==> config.mk <==
export PLATFORM = ihp-sg13g2
export DESIGN_NAME = req_ack_done_mc
export DESIGN_NICKNAME = d
export VERILOG_FILES = /design/src/rtl/req_ack_done_pkg.sv /design/src/rtl/req_ack_done_mc_rr_arbiter.sv /design/src/rtl/req_ack_done_mc.sv
export SDC_FILE = /design/constraint.sdc
export NUM_CORES = 1
export LEC_CHECK = 0
export BUFFER_PORTS_ARGS = -buffer_cell sg13g2_buf_4
export CAP_MARGIN = 10
export CORE_MARGIN = 20
export CORE_UTILIZATION = 45
export CTS_BUF_LIST = sg13g2_buf_8
export DETAILED_ROUTE_END_ITERATION = 10
export GPL_ROUTABILITY_DRIVEN = 1
export GPL_TIMING_DRIVEN = 0
export PLACE_DENSITY_LB_ADDON = 0.2
export SLEW_MARGIN = 40
export SYNTH_ARGS = -nofsm -noshare
export SYNTH_HDL_FRONTEND = slang
export SYNTH_SLANG_ARGS = --single-unit
==> constraint.sdc <==
create_clock -name clk -period 1.65 [get_ports clk]
set_clock_uncertainty 0.1 [all_clocks]
set_input_delay 0.2475 -clock clk [delete_from_list [all_inputs] [get_ports clk]]
set_output_delay 0.2475 -clock clk [all_outputs]
set_load 0.01 [all_outputs]
==> src/rtl/req_ack_done_pkg.sv <==
// Shared types, parameter limits and the round-robin search used by the
// multi-channel req/ack/done responder and its arbiter.
package req_ack_done_pkg;

   typedef enum logic [1:0] {
      IDLE     = 2'd0,
      WAIT_ACK = 2'd1,
      XFR      = 2'd2,
      RELEASE  = 2'd3
   } state_t;

   localparam int NCH_MIN     = 2;
   localparam int NCH_MAX     = 16;
   localparam int ACK_DLY_MIN = 1;
   localparam int ACK_DLY_MAX = 15;
   localparam int TMO_MIN     = 2;
   localparam int TMO_MAX     = 255;
   localparam int LAT_W       = 4;
   localparam int TMO_W       = 8;

   typedef struct packed {
      logic       valid;
      logic [3:0] idx;
   } rr_pick_t;

   // First requesting channel at or after ptr, wrapping modulo nch (ptr < nch).
   function automatic rr_pick_t rr_search(input logic [NCH_MAX-1:0] req,
                                          input logic [3:0]         ptr,
                                          input int                 nch);
      rr_pick_t   pick;
      logic [4:0] cand;
      pick = '0;
      for (int i = 0; i < NCH_MAX; i++) begin
         cand = {1'b0, ptr} + 5'(i);
         cand = (cand >= 5'(nch)) ? (cand - 5'(nch)) : cand;
         if (!pick.valid && (i < nch) && req[cand[3:0]]) begin
            pick.valid = 1'b1;
            pick.idx   = cand[3:0];
         end
      end
      return pick;
   endfunction

endpackage

==> src/rtl/req_ack_done_mc_rr_arbiter.sv <==
// Combinational round-robin arbiter: request vector plus priority pointer in,
// one-hot grant and binary index out.
module rr_arbiter
   import req_ack_done_pkg::*;
#(
   parameter int NCH = 4,
   parameter int IW  = $clog2(NCH)
) (
   input  logic [NCH-1:0] req,
   input  logic [IW-1:0]  ptr,
   output logic [NCH-1:0] gnt,
   output logic [IW-1:0]  idx,
   output logic           valid
);

   localparam logic [NCH-1:0] CH0_MASK = {{(NCH-1){1'b0}}, 1'b1};

   rr_pick_t           pick_s;
   logic [NCH_MAX-1:0] req_ext_s;

   // Widen to the package search width and turn the pick into grant outputs.
   always_comb begin
      req_ext_s          = '0;
      req_ext_s[NCH-1:0] = req;
      pick_s             = rr_search(req_ext_s, 4'(ptr), NCH);
      valid              = pick_s.valid && ({1'b0, pick_s.idx} < 5'(NCH));
      idx                = IW'(pick_s.idx);
      if (valid) begin
         gnt = CH0_MASK << idx;
      end else begin
         gnt = '0;
      end
   end

endmodule

==> src/rtl/req_ack_done_mc.sv <==
// Multi-channel req/ack/done responder: round-robin grant, programmable ack
// latency, done timeout with error report, abort and completed-transfer count.
module req_ack_done_mc
   import req_ack_done_pkg::*;
#(
   parameter int NCH     = 4,
   parameter int ACK_DLY = 2,
   parameter int TMO     = 16,
   parameter int CNTW    = 16
) (
   input  logic                     clk,
   input  logic                     rst_n,
   input  logic [NCH-1:0]           req,
   input  logic [NCH-1:0]           done_xfr,
   output logic [NCH-1:0]           ack,
   output logic                     busy,
   output logic [$clog2(NCH)-1:0]   cur_ch,
   output logic                     err_tmo,
   output logic [$clog2(NCH)-1:0]   err_ch,
   output logic [CNTW-1:0]          xfr_cnt
);

   localparam int             IW       = $clog2(NCH);
   localparam logic [NCH-1:0] CH0_MASK = {{(NCH-1){1'b0}}, 1'b1};
   localparam logic [IW-1:0]  LAST_CH  = IW'(NCH - 1);
   localparam logic [IW-1:0]  IDX_ONE  = IW'(1'b1);
   localparam logic [CNTW-1:0] CNT_ONE = CNTW'(1'b1);

   state_t            state_r,   state_nxt_s;
   logic [LAT_W-1:0]  lat_r,     lat_nxt_s;
   logic [TMO_W-1:0]  tmo_r,     tmo_nxt_s;
   logic [IW-1:0]     rr_ptr_r,  rr_ptr_nxt_s;
   logic [IW-1:0]     cur_ch_r,  cur_ch_nxt_s;
   logic [IW-1:0]     err_ch_r,  err_ch_nxt_s;
   logic [NCH-1:0]    ack_r,     ack_nxt_s;
   logic              err_tmo_r, err_tmo_nxt_s;
   logic              busy_r;
   logic [CNTW-1:0]   cnt_r,     cnt_nxt_s;

   logic [NCH-1:0]    gnt_s;
   logic [IW-1:0]     gnt_idx_s;
   logic              gnt_valid_s;

   rr_arbiter #(
      .NCH (NCH),
      .IW  (IW)
   ) u_arb (
      .req   (req),
      .ptr   (rr_ptr_r),
      .gnt   (gnt_s),
      .idx   (gnt_idx_s),
      .valid (gnt_valid_s)
   );

   // Next-state and next-output logic; every output is registered below.
   always_comb begin
      state_nxt_s   = state_r;
      lat_nxt_s     = lat_r;
      tmo_nxt_s     = tmo_r;
      rr_ptr_nxt_s  = rr_ptr_r;
      cur_ch_nxt_s  = cur_ch_r;
      err_ch_nxt_s  = err_ch_r;
      ack_nxt_s     = ack_r;
      err_tmo_nxt_s = 1'b0;
      cnt_nxt_s     = cnt_r;
      case (state_r)
         IDLE: begin
            if (gnt_valid_s) begin
               cur_ch_nxt_s = gnt_idx_s;
               rr_ptr_nxt_s = (gnt_idx_s == LAST_CH) ? '0 : (gnt_idx_s + IDX_ONE);
               // With a one-cycle latency the ack register loads on the grant edge.
               if (ACK_DLY == 32'sd1) begin
                  ack_nxt_s   = gnt_s;
                  tmo_nxt_s   = 8'd1;
                  state_nxt_s = XFR;
               end else begin
                  lat_nxt_s   = LAT_W'(ACK_DLY - 1);
                  state_nxt_s = WAIT_ACK;
               end
            end else begin
               state_nxt_s = IDLE;
            end
         end
         WAIT_ACK: begin
            if (!req[cur_ch_r]) begin
               state_nxt_s = IDLE;
            end else if (lat_r == 4'd1) begin
               ack_nxt_s   = CH0_MASK << cur_ch_r;
               tmo_nxt_s   = 8'd1;
               state_nxt_s = XFR;
            end else begin
               lat_nxt_s   = lat_r - 4'd1;
            end
         end
         XFR: begin
            if (done_xfr[cur_ch_r]) begin
               ack_nxt_s   = '0;
               cnt_nxt_s   = cnt_r + CNT_ONE;
               state_nxt_s = RELEASE;
            end else if (tmo_r == TMO_W'(TMO)) begin
               ack_nxt_s     = '0;
               err_tmo_nxt_s = 1'b1;
               err_ch_nxt_s  = cur_ch_r;
               state_nxt_s   = RELEASE;
            end else begin
               tmo_nxt_s = tmo_r + 8'd1;
            end
         end
         RELEASE: begin
            if (!req[cur_ch_r]) begin
               state_nxt_s = IDLE;
            end else begin
               state_nxt_s = RELEASE;
            end
         end
         default: begin
            ack_nxt_s   = '0;
            state_nxt_s = IDLE;
         end
      endcase
   end

   // State and output registers with synchronous active-low reset.
   always_ff @(posedge clk) begin
      if (!rst_n) begin
         state_r   <= IDLE;
         lat_r     <= '0;
         tmo_r     <= '0;
         rr_ptr_r  <= '0;
         cur_ch_r  <= '0;
         err_ch_r  <= '0;
         ack_r     <= '0;
         err_tmo_r <= 1'b0;
         busy_r    <= 1'b0;
         cnt_r     <= '0;
      end else begin
         state_r   <= state_nxt_s;
         lat_r     <= lat_nxt_s;
         tmo_r     <= tmo_nxt_s;
         rr_ptr_r  <= rr_ptr_nxt_s;
         cur_ch_r  <= cur_ch_nxt_s;
         err_ch_r  <= err_ch_nxt_s;
         ack_r     <= ack_nxt_s;
         err_tmo_r <= err_tmo_nxt_s;
         busy_r    <= (state_nxt_s != IDLE);
         cnt_r     <= cnt_nxt_s;
      end
   end

   assign ack     = ack_r;
   assign busy    = busy_r;
   assign cur_ch  = cur_ch_r;
   assign err_tmo = err_tmo_r;
   assign err_ch  = err_ch_r;
   assign xfr_cnt = cnt_r;

endmodule
* After elaboration in Yosys (flattened, before gate mapping)
Cells that the tools add are included.
** Storage, ports and cells
- Bits in registers :: 42
- Bits in latches :: 0
- Bits in writable memories :: 0
- Memory bits (read-only) :: 0
- Input port bits :: 10
- Output and inout port bits :: 26
- Word-level logic and storage cells :: 109
- Memories kept :: 0
** Cells by class
- Add/subtract/negate cells :: 11
- Multipliers :: 0
- Div/mod/pow operators :: 0
- Magnitude comparators :: 10
- Equality and inequality tests :: 13
- Shift operators :: 1
- Mux-type cells :: 43
- Bitwise logic cells :: 3
- Reductions and logical operators :: 18
** Operators by type and width (number)
- two-way mux 4 bit :: 11
- two-way mux 8 bit :: 4
- less-than comparator 4 x 5 -> 1 bit, second input constant :: 4
- two-way mux 5 bit :: 4
- adder 16 x 1 -> 16 bit, second input constant :: 1
- binary-select mux 1 bit (select 4 bit) :: 4
- case mux 4 bit (2 select lines) :: 2
- case mux 8 bit (2 select lines) :: 1
- greater-or-equal comparator 5 x 3 -> 1 bit, second input constant :: 3
- two-way mux 2 bit :: 6
- inequality test 2 bit, second input constant :: 6
- subtractor 4 x 3 -> 4 bit, second input constant :: 3
- adder 8 x 1 -> 8 bit, second input constant :: 1
- == test 8 x 5 -> 1 bit, second input constant :: 1
- two-way mux 1 bit :: 8
- case mux 2 bit (4 select lines) :: 1
- AND reduction 4 bit :: 2
- adder 2 x 2 -> 3 bit, second input constant :: 2
- == test 2 bit, second input constant :: 3
- nonzero test 2 bit :: 3
- AND reduction 5 bit :: 1
- binary-select mux 1 bit (select 2 bit) :: 2
- == test 4 x 1 -> 1 bit, second input constant :: 1
- logical AND 1 bit :: 4
- 16 further kinds :: 21

* Logic depth before layout (Yosys ltp)
- Depth in word-level cells :: 19
- Depth in mapped cells :: 7
- Depth with buffers taken out :: 5

* By module
From an unflattened synthesis, not the netlist that was laid out.
** Unflattened totals
- Cells, all modules :: 272
- Area, all modules :: 4347.2 um^2
** By module, submodules not included
- req_ack_done_mc :: times used 1, cells an instance 239, area an instance 4008.0 um^2, sequential area each 2057.5 um^2
- rr_arbiter :: times used 1, cells an instance 33, area an instance 339.2 um^2, sequential area each 0.0 um^2

* Worst setup path before layout
No wires, ideal clock.
- Kind :: flip-flop to flip-flop
- Start :: register cur_ch_r[1] (netlist: cur_ch[1])
- End :: register cnt_r[15] (netlist: xfr_cnt[15])
- Setup time :: 0.120 ns
- Arrival time :: 1.141 ns
- Required time :: 1.430 ns
- Slack :: 0.289 ns
- Stages on the path, launching flop included :: 8
- Buffers on the path :: 2
- Period minus slack after synthesis :: 1.361 ns
- Cells stage by stage :: dfrbpq_1 > buf_16 > mux4_1 > nand3_1 > buf_4 > nor4_2 > nand4_1 > nand2b_1
** On the way
- Cells in the longest elaborated chain, start to end :: 3
** Ends and longest elaborated chain
- start, declared :: line req_ack_done_mc.sv:33 : logic [IW-1:0] cur_ch_r, cur_ch_nxt_s;
- start signal, assigned :: line req_ack_done_mc.sv:141 : cur_ch_r <= cur_ch_nxt_s;
- binary-select mux 1 bit (select 2 bit) :: line req_ack_done_mc.sv:96 : if (done_xfr[cur_ch_r]) begin
- two-way mux 1 bit (not written as such) :: line req_ack_done_mc.sv:96
- AND reduction 2 bit (no source line)
- end signal, assigned :: line req_ack_done_mc.sv:146 : cnt_r <= cnt_nxt_s;
- end, declared :: line req_ack_done_mc.sv:38 : logic [CNTW-1:0] cnt_r, cnt_nxt_s;
Every way passes these cells. The select of a mux whose other input is x is not followed.
A chain may end at the register's enable or synchronous reset.

* Worst setup path after layout
Ends and elaborated chain as after synthesis.

==> results <==
- The flow ran to the end, and the final reports show no timing, DRC or antenna violations.
- The fmax is 671 MHz.
- Of the post-synthesis cell area, the dominant cell type holds 51.9%.
- The final layout net count is between 300 and 400.
- The distinct cell type count of the synthesized netlist is 32.
- The mean area per synthesized cell is roughly 17 um^2.
- The max-fanout violation count is 0.
- The hold violation total from the final report is 0.
- The normalized max-slew margin is slightly below 90%.
- The least setup slack across all paths after layout is 0.160 ns.
- The length of the first detailed-routing pass in iterations is 4.
- Power spread over the standard cell area amounts to 483 mW/mm^2.
- Summed over all instances, the cell type with the most area after synthesis is dfrbpq_1.
- The endpoint arrival time on the critical path is 1.44 ns.
- The average routed wire per standard cell is ~20 um.
- The hold path startpoint is rst_n.
- The share of synthesized area occupied by flip-flops and latches is between 50% and 60%.
- For the worst flop-to-flop path, the logic depth is 7.
- The die extent in x is 134 um.
- At the end of routability-driven placement, the weighted congestion stood at 0.500.
- The worst path required time is between 1.5 and 2 ns.
- After technology mapping, the gate count stands at 228.
- The count of antenna diodes in the layout is 0.
- Clock tree synthesis inserted a total of 9 buffers.
- The clock net in this run drives a total of 42 sinks.
- The critical path starts at cur_ch[1].
- At the pin with the least slew margin, the transition time is about 0.32 ns.
- In this run the vertical extent of the chip is 134 um.
- The detailed router put a total of 3.61 mm of wire on Metal2.
- The kind of start point of the critical path is a flip-flop.
- After floorplanning, the core was sized to cover 0.00849 mm^2.
- In the final layout, the share of cells above drive strength 1 is 17.2%.
- Clock-pin slew was measured on the worst setup and hold paths at about 0.03 ns.
- The buffer depth of the longest clock path is 2.
- STA classifies the critical path endpoint as a flip-flop.
- The setup TNS is 0 ns.
- The total detailed-routing wirelength is between 6 and 7 mm.
- Using the TritonRoute via totals, the vias-per-cell ratio works out to 5.26.
- The maximum number of pins on one net before global-route repair is 9.
- IR analysis of the VDD net gives a maximum drop of between 5000 and 6000 uV.
- The post-route minimum period is 1.49 ns.
- The total power is between 2 and 2.5 mW.
- Clock latency on the worst-skew pair, taken at its later pin, is roughly 0.17 ns.
- The tree is rooted in a buf_8.
- The number of rows created at floorplan is 24.
- The tap cell count is 0.
- The detail route stage leaves a number of antenna-violating nets equal to 0.
- The initial antenna violation count is 0.
- The reg-to-reg endpoint is xfr_cnt[15].
- During I/O placement, the number of pins put on the boundary was 36.
- The worst slack at placement is around 0.12 ns.
- The total DRC errors in the routed layout is 0.
- The origin of the critical flop-to-flop path is cur_ch[1].
- The total overflow left after global routing is 0.
- The final setup violation count is 0.
- In this run the number of H-tree levels came out at 3.
- The number of global-route vias before repair is roughly 1800.
- The first-pass GRT wire length is between 10 and 15 mm.
- The worst hold path passes through 3 cells.
- Synthesis inferred between 40 and 50 register bits.
- The terminating pin of the worst hold path is ack[2].
- The CTS tree is done.
- In the detailed route, the total length drawn on Metal3 is about 2.8 mm.
- The count of routing violations after the opening detailed-route iteration is 67.
- The number of maximum-capacitance constraint violations is 0.
- The global-route usage over all layers is 5.55%.
- In this run the static leakage power is around 240 nW.
- For flop-to-flop paths, the worst setup slack is 0.16 ns.
- Of all nets on the critical path, the largest fanout is 8.
- For this run, the number of Yosys warnings is 1.
- Setup repair after global routing left no endpoint under its margin.
- The growth of design area from synthesis to finish is 27.9%.
- The period utilization is between 90% and 100%.
- The die covers 0.0179 mm^2.
- The total vias in the final route is between 1500 and 2000.
- After detailed routing, the Metal4 layer carries around 110 um of wire.
- The initial cell density of the core is 46.7%.
- The worst hold-check path type is in -> reg.
- By area the synthesized netlist is led by dfrbpq_1 52%, xnor2_1 5.9%, nor2_1 5.3%.
- The top cell types in the final layout, fill and taps aside, are 42 x dfrbpq_1, 42 x tiehi, 36 x buf_4, 29 x nor2_1, 19 x inv_1.
- The number of max-slew violations in the final report was 0.
- The total of fill cells in the finished design is between 400 and 500.
- The summed instance area of the synthesized netlist is 0.00397 mm^2.
- The tightest hold path in the finished design has a slack of approximately 0.19 ns.
- The HPWL after detailed placement is a little over 5 mm.
- The count of buffers added on input and output ports is 35.
- The critical path is of the reg -> reg type.
worst max path at each step:
| stage | to | cells after the start |
|---|---|---|
| 2_1_floorplan | xfr_cnt[15] | 7 |
| 3_3_place_gp | xfr_cnt[15] | 7 |
| 3_5_place_dp | tmo_r[5] | 7 |
| 4_1_cts | tmo_r[5] | 7 |
| 5_1_grt | tmo_r[5] | 7 |
| 6_report | xfr_cnt[15] | 7 |
metrics by stage:
stage,std cells,area (um^2),utilization [%]
after global routing,326,5070,59.7
after global placement,304,4770,56.2
after floorplan,269,4260,-
after CTS,326,5070,59.7
after detailed placement,311,4820,56.8
final,326,5070,59.7
sequential cells by signal, summed over array words and instances (netlist names):
name      count
state_r       2
err_tmo       1
ack           4
lat_r         4
err_ch        2
rr_ptr_r      2
xfr_cnt      16
tmo_r         8
busy          1
cur_ch        2
metal layers:
layer	share of wire, %	vias up	GRT usage (%)
Metal4	1.7	0	0
Metal1	-	970	-
Metal3	43	24	8.23
Metal2	55	721	14.9
Metal5	0	-	0
area by class of cell:
class	count	area, um^2	area share (%)
Buffer	10	127	2.50
Multi-Input combinational cell	162	1710	33.7
Timing Repair Buffer	42	559	11.0
Inverter	13	70.8	1.40
Clock buffer	9	212	4.19
Tie cell	42	305	6.01
Clock inverter	6	32.7	0.644
Sequential cell	42	2060	40.6
logic make-up (layout without fill, tap and decap cells):
logic type      after synthesis  in the layout  synth area share [%]
compound gates               30             30                  7.59
xor+xnor                     24             24                  8.78
buf+inv                      23             80                  4.99
flops                        42             42                  51.9
mux                           3              3                  2.38
other cells                   1             42                 0.183
simple gates                105            105                  24.2
cells in the mapped netlist:
| library cell | n |
|---|---|
| dfrbpq_1 | 42 |
| a21oi_1 | 16 |
| a22oi_1 | 3 |
| xor2_1 | 8 |
| buf_2 | 5 |
| tiehi | 1 |
| nand2b_1 | 7 |
| nand3b_1 | 3 |
| or4_1 | 1 |
| a221oi_1 | 3 |
| nand3_1 | 7 |
| or3_2 | 2 |
| mux4_1 | 2 |
| nor3_1 | 11 |
| and2_1 | 4 |
| and4_1 | 1 |
| nor3_2 | 1 |
| a21o_1 | 2 |
| inv_1 | 13 |
| buf_16 | 1 |
| mux2_1 | 1 |
| buf_4 | 1 |
| nand4_1 | 8 |
| nor4_1 | 5 |
| nor4_2 | 1 |
| nor2b_1 | 4 |
| xnor2_1 | 16 |
| o21ai_1 | 6 |
| nor2_1 | 29 |
| buf_1 | 3 |
| and3_1 | 4 |
| nand2_1 | 17 |
power by group:
group          internal [mW]  switching [mW]  total (mW)
logic                  0.140           0.149       0.289
registers               1.45          0.0281        1.48
clock network          0.411           0.269       0.680
critical path: stages (launching register included):
cell and delay (ns):
dfrbpq_1 0.21, buf_16 0.10, mux4_1 0.30, nand3_1 0.12, buf_4 0.11, nor4_2 0.22
nand4_1 0.16, nand2b_1 0.06
what timing repair did:
action | in CTS | in global routing
setup buffers | 0 | 0
hold buffers | 0 | 0
endpoints found under the setup margin | 0 | 1
gates resized for setup | 0 | 1
(Power assumes the default switching activity.)
